<file path="src/rtl/spi_flash_stream_reader.sv">
// spi_flash_stream_reader: windowed SPI Mode 0 flash reader with CPU stall and sequential streaming.
// Define FLASH_FAST_READ_EN to issue 0x0B fast reads with 8 dummy clocks instead of 0x03.
module spi_flash_stream_reader #(
    parameter int          ADDR_BITS   = 12,
    parameter logic [23:0] FLASH_BASE  = 24'h000000,
    parameter int          CLK_DIV     = 1,
    parameter int          STREAM_HOLD = 64,
    parameter int          CS_HIGH_MIN = 4
) (
    input  logic        clk,
    input  logic        reset,
    input  logic        spi_ce,
    input  logic        i_RW,
    input  logic [15:0] i_ADDRESS_BUS,
    input  logic        i_SPI_MISO,
    output logic        o_SPI_CLK,
    output logic        o_SPI_MOSI,
    output logic        o_SPI_CS,
    output logic [7:0]  o_DATA,
    output logic        o_MemoryReady
);
`ifdef FLASH_FAST_READ_EN
    localparam logic [7:0] CMD  = 8'h0B;
    localparam bit         FAST = 1'b1;
`else
    localparam logic [7:0] CMD  = 8'h03;
    localparam bit         FAST = 1'b0;
`endif
    localparam int DIV_W  = $clog2(CLK_DIV + 1);
    localparam int HOLD_W = $clog2(STREAM_HOLD + 2);
    localparam int REC_W  = $clog2(CS_HIGH_MIN + 1);
    localparam logic [15:0] WIN_MASK = 16'((32'd1 << ADDR_BITS) - 32'd1);

    typedef enum logic [2:0] {S_IDLE, S_CMD, S_ADDR, S_DUMMY, S_DATA, S_HOLD, S_RECOVER} state_t;

    state_t              r_state, w_next;
    logic [DIV_W-1:0]    r_div;
    logic                r_sck, r_cs, r_dvalid;
    logic [4:0]          r_bit;
    logic [31:0]         r_sh;
    logic [7:0]          r_rx, r_data;
    logic [23:0]         r_cur, r_daddr;
    logic [HOLD_W-1:0]   r_hold;
    logic [REC_W-1:0]    r_rec;

    logic [23:0] w_faddr;
    logic        w_req, w_hit, w_miss, w_consec, w_xfer, w_half, w_rise, w_bit_end, w_step;
    logic        w_hold_exp, w_rec_done;

    assign w_faddr    = FLASH_BASE + {8'd0, i_ADDRESS_BUS & WIN_MASK};
    assign w_req      = spi_ce & i_RW;
    assign w_hit      = r_dvalid & (w_faddr == r_daddr);
    assign w_miss     = w_req & ~w_hit;
    assign w_consec   = (r_daddr != 24'hFFFFFF) & (w_faddr == r_daddr + 24'd1);
    assign w_xfer     = (r_state == S_CMD) | (r_state == S_ADDR) | (r_state == S_DUMMY) | (r_state == S_DATA);
    assign w_half     = w_xfer & (r_div == DIV_W'(CLK_DIV - 1));
    assign w_rise     = w_half & ~r_sck;
    assign w_bit_end  = w_half & r_sck;
    assign w_step     = w_bit_end & (r_bit == ((r_state == S_ADDR) ? 5'd23 : 5'd7));
    assign w_hold_exp = r_hold == HOLD_W'(STREAM_HOLD > 0 ? STREAM_HOLD - 1 : 0);
    assign w_rec_done = r_rec == REC_W'(CS_HIGH_MIN - 1);

    always_comb begin
        w_next = r_state;
        case (r_state)
            S_IDLE:    if (w_miss) w_next = S_CMD;
            S_CMD:     if (w_step) w_next = S_ADDR;
            S_ADDR:    if (w_step) w_next = FAST ? S_DUMMY : S_DATA;
            S_DUMMY:   if (w_step) w_next = S_DATA;
            S_DATA:    if (w_step) w_next = (STREAM_HOLD > 0) ? S_HOLD : S_RECOVER;
            // a consecutive request beats timer expiry in the same cycle
            S_HOLD:    if (w_miss & w_consec) w_next = S_DATA;
                       else if (w_miss | w_hold_exp) w_next = S_RECOVER;
            S_RECOVER: if (w_rec_done) w_next = S_IDLE;
            default:   w_next = S_IDLE;
        endcase
    end

    always_ff @(posedge clk or posedge reset) begin
        if (reset) begin
            r_state  <= S_IDLE;
            r_cs     <= 1'b1;
            r_sck    <= 1'b0;
            r_div    <= '0;
            r_bit    <= '0;
            r_sh     <= '0;
            r_rx     <= '0;
            r_data   <= '0;
            r_cur    <= '0;
            r_daddr  <= '0;
            r_dvalid <= 1'b0;
            r_hold   <= '0;
            r_rec    <= '0;
        end else begin
            r_state <= w_next;
            r_cs    <= (w_next == S_IDLE) | (w_next == S_RECOVER);
            r_div   <= (~w_xfer | w_half) ? '0 : r_div + DIV_W'(1);
            r_sck   <= w_xfer & (r_sck ^ w_half);
            r_bit   <= (~w_xfer | w_step) ? '0 : r_bit + {4'd0, w_bit_end};
            r_hold  <= (r_state == S_HOLD) ? r_hold + HOLD_W'(1) : '0;
            r_rec   <= (r_state == S_RECOVER) ? r_rec + REC_W'(1) : '0;
            if ((r_state == S_IDLE) & w_miss) begin
                r_cur <= w_faddr;
                r_sh  <= {CMD, w_faddr};
            end else if (w_bit_end) begin
                r_sh <= {r_sh[30:0], 1'b0};
            end
            if ((r_state == S_HOLD) & w_miss & w_consec)
                r_cur <= w_faddr;
            if (w_rise & (r_state == S_DATA))
                r_rx <= {r_rx[6:0], i_SPI_MISO};
            if (w_step & (r_state == S_DATA)) begin
                r_data   <= r_rx;
                r_daddr  <= r_cur;
                r_dvalid <= 1'b1;
            end
        end
    end

    assign o_SPI_CS      = r_cs;
    assign o_SPI_CLK     = r_sck;
    assign o_SPI_MOSI    = ((r_state == S_CMD) | (r_state == S_ADDR)) & r_sh[31];
    assign o_DATA        = r_data;
    assign o_MemoryReady = ~w_miss;
endmodule

</file>
<file path="config.mk">
export PLATFORM = ihp-sg13g2
export DESIGN_NAME = spi_flash_stream_reader
export DESIGN_NICKNAME = d
export VERILOG_FILES = /design/src/rtl/spi_flash_stream_reader.sv
export SDC_FILE = /design/constraint.sdc
export NUM_CORES = 1
export LEC_CHECK = 0
export ABC_AREA = 1
export BUFFER_PORTS_ARGS = -buffer_cell sg13g2_buf_2
export CORE_MARGIN = 22
export CORE_UTILIZATION = 50
export CTS_BUF_LIST = sg13g2_buf_8
export CTS_CLUSTER_SIZE = 6
export DETAILED_ROUTE_END_ITERATION = 6
export PLACE_DENSITY = 0.71
export RECOVER_POWER = 50
export SKIP_LAST_GASP = 1
export SLEW_MARGIN = 20
export SYNTH_ARGS = -nofsm -noshare
export SYNTH_HDL_FRONTEND = slang
export SYNTH_SLANG_ARGS = --single-unit
</file>
<file path="constraint.sdc">
create_clock -name clk -period 6.8 [get_ports clk]
set_clock_uncertainty 0.2 [all_clocks]
set_input_delay 1.7 -clock clk [delete_from_list [all_inputs] [get_ports clk]]
set_output_delay 1.7 -clock clk [all_outputs]
set_load 0.01 [all_outputs]
</file>
# Word level (Yosys, flattened, before mapping)
# Index checks and enable logic that the tools add are counted.
# W data, S select, Z words.
word_totals:
  regBits: 118
  inputBits: 21
  out_inout_bits: 12
  elab_cells: 82
op_classes:
  add_sub_neg: 5
  n_eq_ne: 13
  n_mux: 17
  bitwise: 29
  reduce_logical: 5
ops:
  columns: ["op", "count"]
  rows:
  - ["$mux W32", 2]
  - ["$eq A12 B24 Y1", 2]
  - ["$mux W24", 2]
  - ["$add A24 B1 Y24 const B", 1]
  - ["$mux W3", 8]
  - ["$ne A24 B24 Y1 const B", 1]
  - ["$pmux W3 S6", 1]
  - ["$and A1 B1 Y1", 16]
  - ["$eq A3 B3 Y1 const B", 4]
  - ["$mux W5", 2]
  - ["$eq A3 B2 Y1 const B", 3]
  - ["$add A7 B1 Y7 const B", 1]
  - ["$eq A7 B6 Y1 const B", 1]
  - ["$mux W7", 1]
  - ["$or A1 B1 Y1", 7]
  - ["$logic_not A3 Y1", 2]
  - ["$add A5 B1 Y5", 1]
  - ["$eq A5 B5 Y1", 1]
  - ["$not A1 Y1", 5]
  - ["$reduce_bool A2 Y1", 2]
  - ["$add A3 B1 Y3 const B", 1]
  - ["$eq A3 B1 Y1 const B", 1]
  - ["$reduce_or A2 Y1", 1]
  - ["$add A1 B1 Y1 const B", 1]
  - ["other kinds (2)", 2]

# Longest topological paths before layout
# Gate-level depths: netlist of run 1.
logic_depth:
  ltp_word: 11
  ltp_mapped: 15
  depth_no_buf: 15

# Least setup slack after synthesis of run 1
# No wires, ideal clock.
synth_timing:
  path_kind: "input-to-output"
  from: "input port i_ADDRESS_BUS[10]"
  to: "output port o_MemoryReady"
  arrival_time_ps: 2155
  required_time_ps: 4900
  slack_ps: 2745
  cell_stages: 7
  n_path_buf: 0
  cell_sequence: "xnor2_1 inv_1 nor3_1 nand2_1 nor2_1 nor2_1 inv_1"
synth_via:
  elab_chain_len: 5
synth_rtl:
  columns: ["element", "line", "source"]
  rows:
  - ["start, declared", "14", "input logic [15:0] i_ADDRESS_BUS,"]
  - ["$eq A12 B24 Y1", "52", "assign w_hit = r_dvalid & (w_faddr == r_daddr);"]
  - ["$and A1 B1 Y1", "52", null]
  - ["$not A1 Y1", "53", "assign w_miss = w_req & ~w_hit;"]
  - ["$and A1 B1 Y1", "53", null]
  - ["$not A1 Y1", "124", "assign o_MemoryReady = ~w_miss;"]
  - ["end, declared", "20", "output logic o_MemoryReady"]
# Every way passes these cells.

# Final worst setup path of run 1
# Ends and elaborated chain as after synthesis.

==> metrics, run 1 <==
top_reg_cell synth dfrbpq_1; Worst Max-Slew Pin Slew 340 ps; Non-Filler Instances 557; Diodes inserted 0; placed insts 537; Placement Setup Slack 2390 ps; Starting DRT DRC Count 146; warning count from the yosys run 1; Critical Path Start Type input port; routed length per instance 21.5 µm; Setup TNS Final 0 ps; worst path bufs/invs 4; post-synthesis compound-gate area fraction 8.80%; area delta synth->final 9.38%; max-cap viol count 0; Bufs on Longest Clock Path 2; Clock Latency Late Sink 230 ps; CTS Root Cell buf_8; Slew headroom 86.4%; post_cts resized 0; count leader, synth dfrbpq_1; vias per cell 5.85; Hold Crit Depth 1; Max Fclk 228 MHz; post-DP HPWL 9200 µm; Max Slew Vio Count 0; Sink Count 93; core footprint 15,700 µm²; cell depth of the worst setup path 9; cell family with most CP delay simple AND/OR/NAND/NOR gates; synth unique cells 27; Lkg Pwr 476 nW; crit-path max cell delay 140 ps; first-pass GRT wire length 19,800 µm; CTS tree done; fin worst setup slack 2420 ps; Detailed Route WL 12,000 µm; PwrDens 183 nW/µm²; Syn Inst Count 489; Tot Pwr 1.59 mW; largest family of logic cells by synthesized area simple AND/OR/NAND/NOR gates; Critical Path RT 4900 ps; endpoint type of the worst setup path primary output; Hold WC Path Type flop to flop; CP Cell Sequence buf_2 -> xnor2_1 -> inv_1 -> nor3_1 -> nand2_1 -> nor2_1 -> nor2_1 -> inv_1 -> buf_2; GP Congestion 0.496; GRT Residual Overflow 0; Tap Cells 0; post-layout min period 4380 ps; htree depth 4; DR pass1 iterations 4; setup bufs post-CTS 0; PortBufs 28; Die Width 170 µm; # fillers 879; Hold Fails Final Rpt 0; # hold bufs at CTS 0; mux share of post-synthesis cell area 1.82%; Initial Util 50.7%; CP Max Fanout 4; NumNets Final 577; synthesized area per cell 16.3 µm²; Reg clk slew, reported paths 30 ps; GRT Total Usage 5.92%; DRT antenna net count 0; Ports 33; register bit count reported by yosys 93; area leader, netlist dfrbpq_1; Syn Std Cell Area 7950 µm²; antenna violations before repair 0; period utilisation layout 64.5%; CTS Buf Count 17; vias in the first global route 3,326; area share of and/or/nand/nor cells after synthesis 23.2%; CP Data Arrival Time 2480 ps; max-fanout violation count 1; WS Path Type input port to primary output; xor and xnor area share after synthesis 2.92%; die area 28,900 µm²; Die H 170 µm; layout cell share with drive strength beyond 1 11.1%; Peak VDD IR 2.55 mV; detailed-route via count 3,256; RSZ-0062 raised after global routing false; # setup viols final 0; cell count of the worst reg-to-reg path 11; share of the yosys chip area belonging to registers 57.3%; syn_nets 510; largest net degree at the start of global routing 17; DRC violations left 0; failing checks fanout limit; top area cells in the synthesized netlist dfrbpq_1 57%, nand2_1 6.8%, nor2_1 5.0%; Slowest cell on crit path nor3_1; top cells by count, synth 93 x dfrbpq_1, 75 x nand2_1, 57 x inv_1; row count 33; status finished, violations left; share of the synthesized area in the top cell type 57.3%
## sequential cells by signal, summed over array words and instances, names as in the netlist
register,flops
o_DATA,8
o_SPI_CLK,1
o_SPI_CS,1
r_bit,5
r_cur,12
r_daddr,12
r_dvalid,1
r_hold,7
r_rec,3
r_rx,8
r_sh,32
r_state,3
## per-stage QoR
| step | hold WS [ps] | util (%) | instance area, µm² |
|---|---|---|---|
| 6_report | 71.9 | 55.5 | 8700 |
| 4_1_cts | 77.8 | 55.7 | 8730 |
| 3_3_place_gp | 55.2 | 53.0 | 8320 |
| 5_1_grt | 92.3 | 55.5 | 8700 |
| 2_1_floorplan | 45.1 | - | 7950 |
| 3_5_place_dp | 68.9 | 53.0 | 8320 |
## metal layers
layer   GRT usage (%)  vias to the layer above  wire length, µm
Metal1              -                     1780                -
Metal2           15.3                     1445             6720
Metal3           9.09                       31             5140
Metal4              0                        0              131
Metal5              0                        -                0
## logic make-up (layout without fill, tap and decap cells)
family	count (synthesis)	count (layout)
muxes	8	8
and+or+nand+nor	220	220
xor gates and xnor gates	16	16
DFF	93	93
AOI/OAI and AO/OA	77	77
buffers and inverters	75	143
## layout make-up
cell class | instances | area [µm²] | area share (%)
sequential | 93 | 4560 | 52.4
clock inverter | 3 | 16.3 | 0.188
inverter | 58 | 316 | 3.63
multi-input combinational | 321 | 2910 | 33.4
clock buffer | 17 | 401 | 4.61
timing repair buffer | 65 | 504 | 5.80
## where the power goes
group	internal, mW	switching [mW]
Sequential	0.957	0.0416
Combinational	0.102	0.172
Clock	0.183	0.133
Total	1.24	0.347
## cells in the final DEF (no fill, tap or decap)
cell type,netlist,final
dfrbpq_1,93,93
nand2_1,75,75
inv_1,57,61
nor2_1,55,57
buf_1,11,47
o21ai_1,40,40
a21oi_1,36,36
nand3_1,25,25
nand2_2,24,24
buf_2,3,18
buf_8,1,17
nor3_1,13,13
xnor2_1,12,12
mux2_1,8,8
nand2b_1,7,7
nor2b_1,5,7
nand4_1,6,6
xor2_1,4,4
nor2b_2,4,2
nand3b_1,1,1
nor3_2,1,1
and2_1,1,1
or2_1,1,1
a22oi_1,1,1
## path summary, 6_finish.rpt
check	slack (ps)	startpoint	end
max in group asynchronous	3790	reset	r_sh[15]$_DFFE_PP0P_
hold / removal	70	r_hold[0]$_DFF_PP0_	r_hold[0]$_DFF_PP0_
setup reg to reg	4580	r_daddr[1]$_DFFE_PP0P_	r_cur[1]$_DFFE_PP0P_
hold reg to reg	70	r_hold[0]$_DFF_PP0_	r_hold[0]$_DFF_PP0_
setup / recovery	2420	i_ADDRESS_BUS[10]	o_MemoryReady
min in group asynchronous	1610	reset	o_DATA[5]$_DFFE_PP0P_
No activity file was read; power rests on OpenSTA's default activity.
==> inputs of run 2 (changes only) <==
==> constraint.sdc (replaced) <==
create_clock -name clk -period 4.3 [get_ports clk]
set_clock_uncertainty 0.2 [all_clocks]
set_input_delay 1.075 -clock clk [delete_from_list [all_inputs] [get_ports clk]]
set_output_delay 1.075 -clock clk [all_outputs]
set_load 0.01 [all_outputs]
==> metrics, run 2 (synthesis results as in run 1) <==
layout cell share with drive strength beyond 1 11.0% (-0.18 points); GRT Residual Overflow 0 (unchanged); row count 33 (unchanged); cell family with most CP delay simple AND/OR/NAND/NOR gates; fin worst setup slack 1160 ps (-1260 ps); CTS Root Cell buf_8; GP Congestion 0.497 (+0.30%); DRC violations left 0 (unchanged); Max Slew Vio Count 0 (unchanged); CP Max Fanout 4 (unchanged); NumNets Final 577 (unchanged); die area 28,900 µm² (unchanged); first-pass GRT wire length 20,000 µm (+1.0%); CTS tree done; Setup TNS Final 0 ps (unchanged); vias in the first global route 3,394 (+2.0%); antenna violations before repair 0 (unchanged); Core Util, Final 55.4% (about the same); Die Width 170 µm (unchanged); Multi-input gate area 2900 µm² (-0.12%); period utilisation layout 73.1%; routed length per instance 21.4 µm (-0.59%); DRT antenna net count 0 (unchanged); status finished, violations left; Reg clk slew, reported paths 30 ps (about the same); RSZ-0062 raised after global routing false; core footprint 15,700 µm² (unchanged); largest net degree at the start of global routing 17 (unchanged); Detailed Route WL 11,900 µm (-0.59%); Die H 170 µm (unchanged); Slowest cell on crit path nor3_1; max-cap viol count 0 (unchanged); Critical Path RT 3020 ps (-1880 ps); CP Cell Sequence buf_2 -> xnor2_1 -> inv_1 -> nor3_1 -> nand2_1 -> nor2_1 -> nor2_1 -> inv_1 -> buf_2; Lkg Pwr 483 nW (+1.5%); # fillers 847 (-3.6%); vias per cell 5.83 (-0.34%); failing checks fanout limit; worst hold slack 65.6 ps (-6.30 ps); Clock Latency Late Sink 230 ps (about the same); Initial Util 50.7% (unchanged); Bufs on Longest Clock Path 2 (unchanged); worst path bufs/invs 4 (unchanged); area delta synth->final 9.33% (about the same); Placement Setup Slack 1110 ps (-1290 ps); max-fanout violation count 1 (unchanged); CP Data Arrival Time 1870 ps (-610 ps); # hold bufs at CTS 0 (unchanged); post-DP HPWL 9300 µm (+1.0%); detailed-route via count 3,245 (-0.34%); Diodes inserted 0 (unchanged); Largest register FFs 32 (unchanged); Worst Max-Slew Pin Slew 361 ps (+21.0 ps); Ports 33 (unchanged); Critical Path Start Type input port; Peak VDD IR 3.26 mV (+28%); setup bufs post-CTS 0 (unchanged); DR pass1 iterations 4 (unchanged); most common cell after layout, fill and taps aside dfrbpq_1; PwrDens 288 nW/µm² (+58%); Max Fclk 318 MHz; commonest cells after routing, fill and taps aside 93 x dfrbpq_1, 76 x nand2_1, 61 x inv_1, 57 x nor2_1, 47 x buf_1; Tap Cells 0 (unchanged); crit-path max cell delay 120 ps (-20 ps); GRT Total Usage 5.96% (+0.034 points); register with the most flip-flops r_sh; endpoint type of the worst setup path primary output; Slew headroom 85.6% (-0.84 points); Hold Fails Final Rpt 0 (unchanged); CTS Buf Count 17 (unchanged); Reg area 4560 µm² (unchanged); WS Path Type input port to primary output; post-layout min period 3140 ps; biggest regs r_sh (32), r_cur (12), r_daddr (12); # setup viols final 0 (unchanged); htree depth 4 (unchanged); Sink Count 93 (unchanged); PortBufs 28 (unchanged); Hold WC Path Type flop to flop; post_cts resized 0 (unchanged); Starting DRT DRC Count 134 (-8.2%)
-- run 2: where the power goes --
part	switching, mW	internal (mW)
Clock	0.208	0.290
Sequential	0.0643	1.51
Combinational	0.271	0.161
-- run 2: through the flow --
step | power [mW] | std cells | instance area [µm²]
2_1_floorplan | 1.91 | 489 | 7950
3_3_place_gp | 2.01 | 537 | 8320
3_5_place_dp | 2.03 | 537 | 8320
4_1_cts | 2.53 | 557 | 8730
5_1_grt | 2.63 | 557 | 8700
6_report | 2.51 | 557 | 8700
-- run 2: layout make-up --
type / count / area share, %
Sequential cell: 93 / 52.4
Multi-Input combinational cell: 321 / 33.4
Clock buffer: 17 / 4.61
Clock inverter: 3 / 0.188
Inverter: 58 / 3.63
Timing Repair Buffer: 65 / 5.80
-- run 2: worst reg2reg max path, stage delays in order (launching register included) --
cell and delay (ps):
dfrbpq_1 220, nand3_1 150, nor3_2 140, nand4_1 200
nor2b_2 120, nand2_2 70, o21ai_1 130, nand4_1 350
nand2_2 160, buf_1 290, nand2_2 100, nand2_2 40
-- run 2: worst paths after layout --
check                                       startpoint               endpoint  slack, ps  cells after the start
worst min register to register     r_hold[0]$_DFF_PP0_    r_hold[0]$_DFF_PP0_         70                      1
worst max register to register  r_daddr[1]$_DFFE_PP0P_   r_cur[4]$_DFFE_PP0P_       2030                     11
worst max-delay path                 i_ADDRESS_BUS[10]          o_MemoryReady       1160                      9
max in group asynchronous                        reset   r_cur[5]$_DFFE_PP0P_       2220                      5
min in group asynchronous                        reset  o_DATA[7]$_DFFE_PP0P_        910                      2
worst min-delay path               r_hold[0]$_DFF_PP0_    r_hold[0]$_DFF_PP0_         70                      1
-- run 2: metal layers --
layer | vias to the layer above | global-route usage [%] | wire length, µm
Metal2 | 1438 | 14.7 | 6770
Metal1 | 1778 | - | -
Metal3 | 29 | 9.65 | 5060
Metal5 | - | 0 | 0
Metal4 | 0 | 0.0315 | 89
==> inputs of run 3 (changes only) <==
--- a/config.mk
+++ b/config.mk
@@ -12,7 +12,7 @@
 export CTS_BUF_LIST = sg13g2_buf_8
 export CTS_CLUSTER_SIZE = 6
 export DETAILED_ROUTE_END_ITERATION = 6
-export PLACE_DENSITY = 0.71
+export PLACE_DENSITY = 0.73
 export RECOVER_POWER = 50
 export SKIP_LAST_GASP = 1
 export SLEW_MARGIN = 20
==> constraint.sdc (replaced) <==
create_clock -name clk -period 2.6 [get_ports clk]
set_clock_uncertainty 0.2 [all_clocks]
set_input_delay 0.65 -clock clk [delete_from_list [all_inputs] [get_ports clk]]
set_output_delay 0.65 -clock clk [all_outputs]
set_load 0.01 [all_outputs]
==> metrics, run 3 (synthesis results as in run 1) <==
status finished, violations left; failing checks fanout limit; CP Max Fanout 4 (unchanged); routed length on Metal4 244 µm (+170%); core footprint 15,700 µm² (unchanged); Die Width 170 µm (unchanged); post-layout min period 2250 ps; NumNets Final 580 (+0.52%); # hold bufs at CTS 0 (unchanged); vias per cell 5.86 (+0.60%); Setup TNS Final 0 ps (unchanged); Reg clk slew, reported paths 30 ps (about the same); endpoint type of the worst setup path primary output; Slew headroom 87.0% (+1.4 points); reg2reg start r_state[2]$_DFF_PP0_; Hold WC Path Type flop to flop; Max Fclk 445 MHz; register with the most flip-flops r_sh; Clock Latency Late Sink 230 ps (about the same); cell count of the worst reg-to-reg path 11 (unchanged); GRT Total Usage 6.31% (+0.36 points); vias in the first global route 3,464 (+2.1%); WS Path Type input port to primary output; Peak VDD IR 5.94 mV (+82%); Hold Fails Final Rpt 0 (unchanged); GRT Residual Overflow 0 (unchanged); GP Congestion 0.487 (-2.1%); commonest cells after routing, fill and taps aside 93 x dfrbpq_1, 76 x nand2_1, 61 x inv_1, 57 x nor2_1, 48 x buf_1; largest net degree at the start of global routing 17 (unchanged); most common cell after layout, fill and taps aside dfrbpq_1; HP Start r_hold[0]$_DFF_PP0_; Placement Setup Slack 213 ps (-894 ps); row count 33 (unchanged); Placed Area 8350 µm² (+0.41%); Die H 170 µm (unchanged); CTS Buf Count 17 (unchanged); Hold Crit Depth 1 (unchanged); routed length on Metal3 5160 µm (+2.0%); Starting DRT DRC Count 127 (-5.2%); biggest regs r_sh (32), r_cur (12), r_daddr (12); Largest register FFs 32 (unchanged); area delta synth->final 9.81%; Sink Count 93 (unchanged); max-fanout violation count 1 (unchanged); Diodes inserted 0 (unchanged); post_cts resized 0 (unchanged); htree depth 4 (unchanged); Tot Pwr 4.18 mW (+67%); Ports 33 (unchanged); DRT antenna net count 0 (unchanged); Lkg Pwr 475 nW (-1.7%); Metal2 wire length 7050 µm (+4.2%); # setup viols final 0 (unchanged); detailed-route via count 3,282 (+1.1%); Hold Crit Endpoint r_hold[0]$_DFF_PP0_; layout cell share with drive strength beyond 1 11.6% (+0.66 points); CTS Root Cell buf_8; Critical Path RT 1750 ps (-1270 ps); worst hold slack 73.0 ps (+7.32 ps); DRC violations left 0 (unchanged); RSZ-0062 raised after global routing false; Initial Util 50.7% (unchanged); Detailed Route WL 12,500 µm (+4.6%); CP Data Arrival Time 1400 ps (-470 ps); max-cap viol count 0 (unchanged); DR pass1 iterations 4 (unchanged); Critical Path Start Type input port; first-pass GRT wire length 21,000 µm (+4.9%); Worst Max-Slew Pin Slew 326 ps (-34.7 ps); setup bufs post-CTS 0 (unchanged); Bufs on Longest Clock Path 2 (unchanged); fin worst setup slack 351 ps (-805 ps); antenna violations before repair 0 (unchanged); Tap Cells 0 (unchanged); die area 28,900 µm² (unchanged); worst r2r dst r_daddr[5]$_DFFE_PP0P_; PortBufs 28 (unchanged); routed length per instance 22.3 µm (+4.0%); post-DP HPWL 9570 µm (+2.9%); reg2reg setup slack 420 ps (-1610 ps); PwrDens 478 nW/µm² (+66%); period utilisation layout 86.5%; Max Slew Vio Count 0 (unchanged); CTS tree done; top sig layer Metal5; design area 8730 µm² (+0.44%)
[run 3: changes by cell type in the layout (fill, tap and decap cells not counted)]
| cell | delta |
|---|---|
| nor2b_1 | -2 |
| buf_1 | +1 |
| buf_2 | +1 |
| nor2b_2 | +2 |
| buf_4 | +1 |
[run 3: routing by layer]
metal | global-route usage (%) | vias up
Metal1 | - | 1787
Metal2 | 16.7 | 1444
Metal3 | 9.42 | 49
Metal4 | 0 | 2
Metal5 | 0 | -
[run 3: cell type report]
class / count / area (µm²)
fill: 873 / 6950
clock inverter: 3 / 16.3
sequential: 93 / 4560
timing repair buffer: 68 / 535
multi-input combinational: 321 / 2910
inverter: 58 / 316
clock buffer: 17 / 401
[run 3: through the flow]
step,instances,util [%]
after CTS,560,55.9
after global placement,540,53.2
after floorplan,489,-
final,560,55.7
after detailed placement,540,53.2
after global routing,560,55.7
[run 3: where the power goes]
| part | internal [mW] | total [mW] | switching [mW] |
|---|---|---|---|
| Clock | 0.479 | 0.827 | 0.348 |
| Combinational | 0.275 | 0.734 | 0.459 |
| Sequential | 2.50 | 2.62 | 0.114 |
[run 3: worst max-delay path, cell delays in order]
cell and delay [ps]:
buf_2 80, xnor2_1 110, inv_1 60, nor3_1 130, nand2_1 70, nor2_1 60, nor2_1 80, inv_1 50
buf_2 100
[run 3: how the worst max path moves through the flow]
stage | startpoint | end | slack [ps] | depth (start not counted)
6_report | i_ADDRESS_BUS[10] | o_MemoryReady | 350 | 9
5_1_grt | r_state[2]$_DFF_PP0_ | r_daddr[5]$_DFFE_PP0P_ | 180 | 11
4_1_cts | i_ADDRESS_BUS[10] | o_MemoryReady | 340 | 9
3_5_place_dp | i_ADDRESS_BUS[8] | r_cur[2]$_DFFE_PP0P_ | 210 | 14
3_3_place_gp | i_ADDRESS_BUS[4] | r_cur[1]$_DFFE_PP0P_ | 250 | 14
2_1_floorplan | i_ADDRESS_BUS[8] | r_cur[0]$_DFFE_PP0P_ | 610 | 13
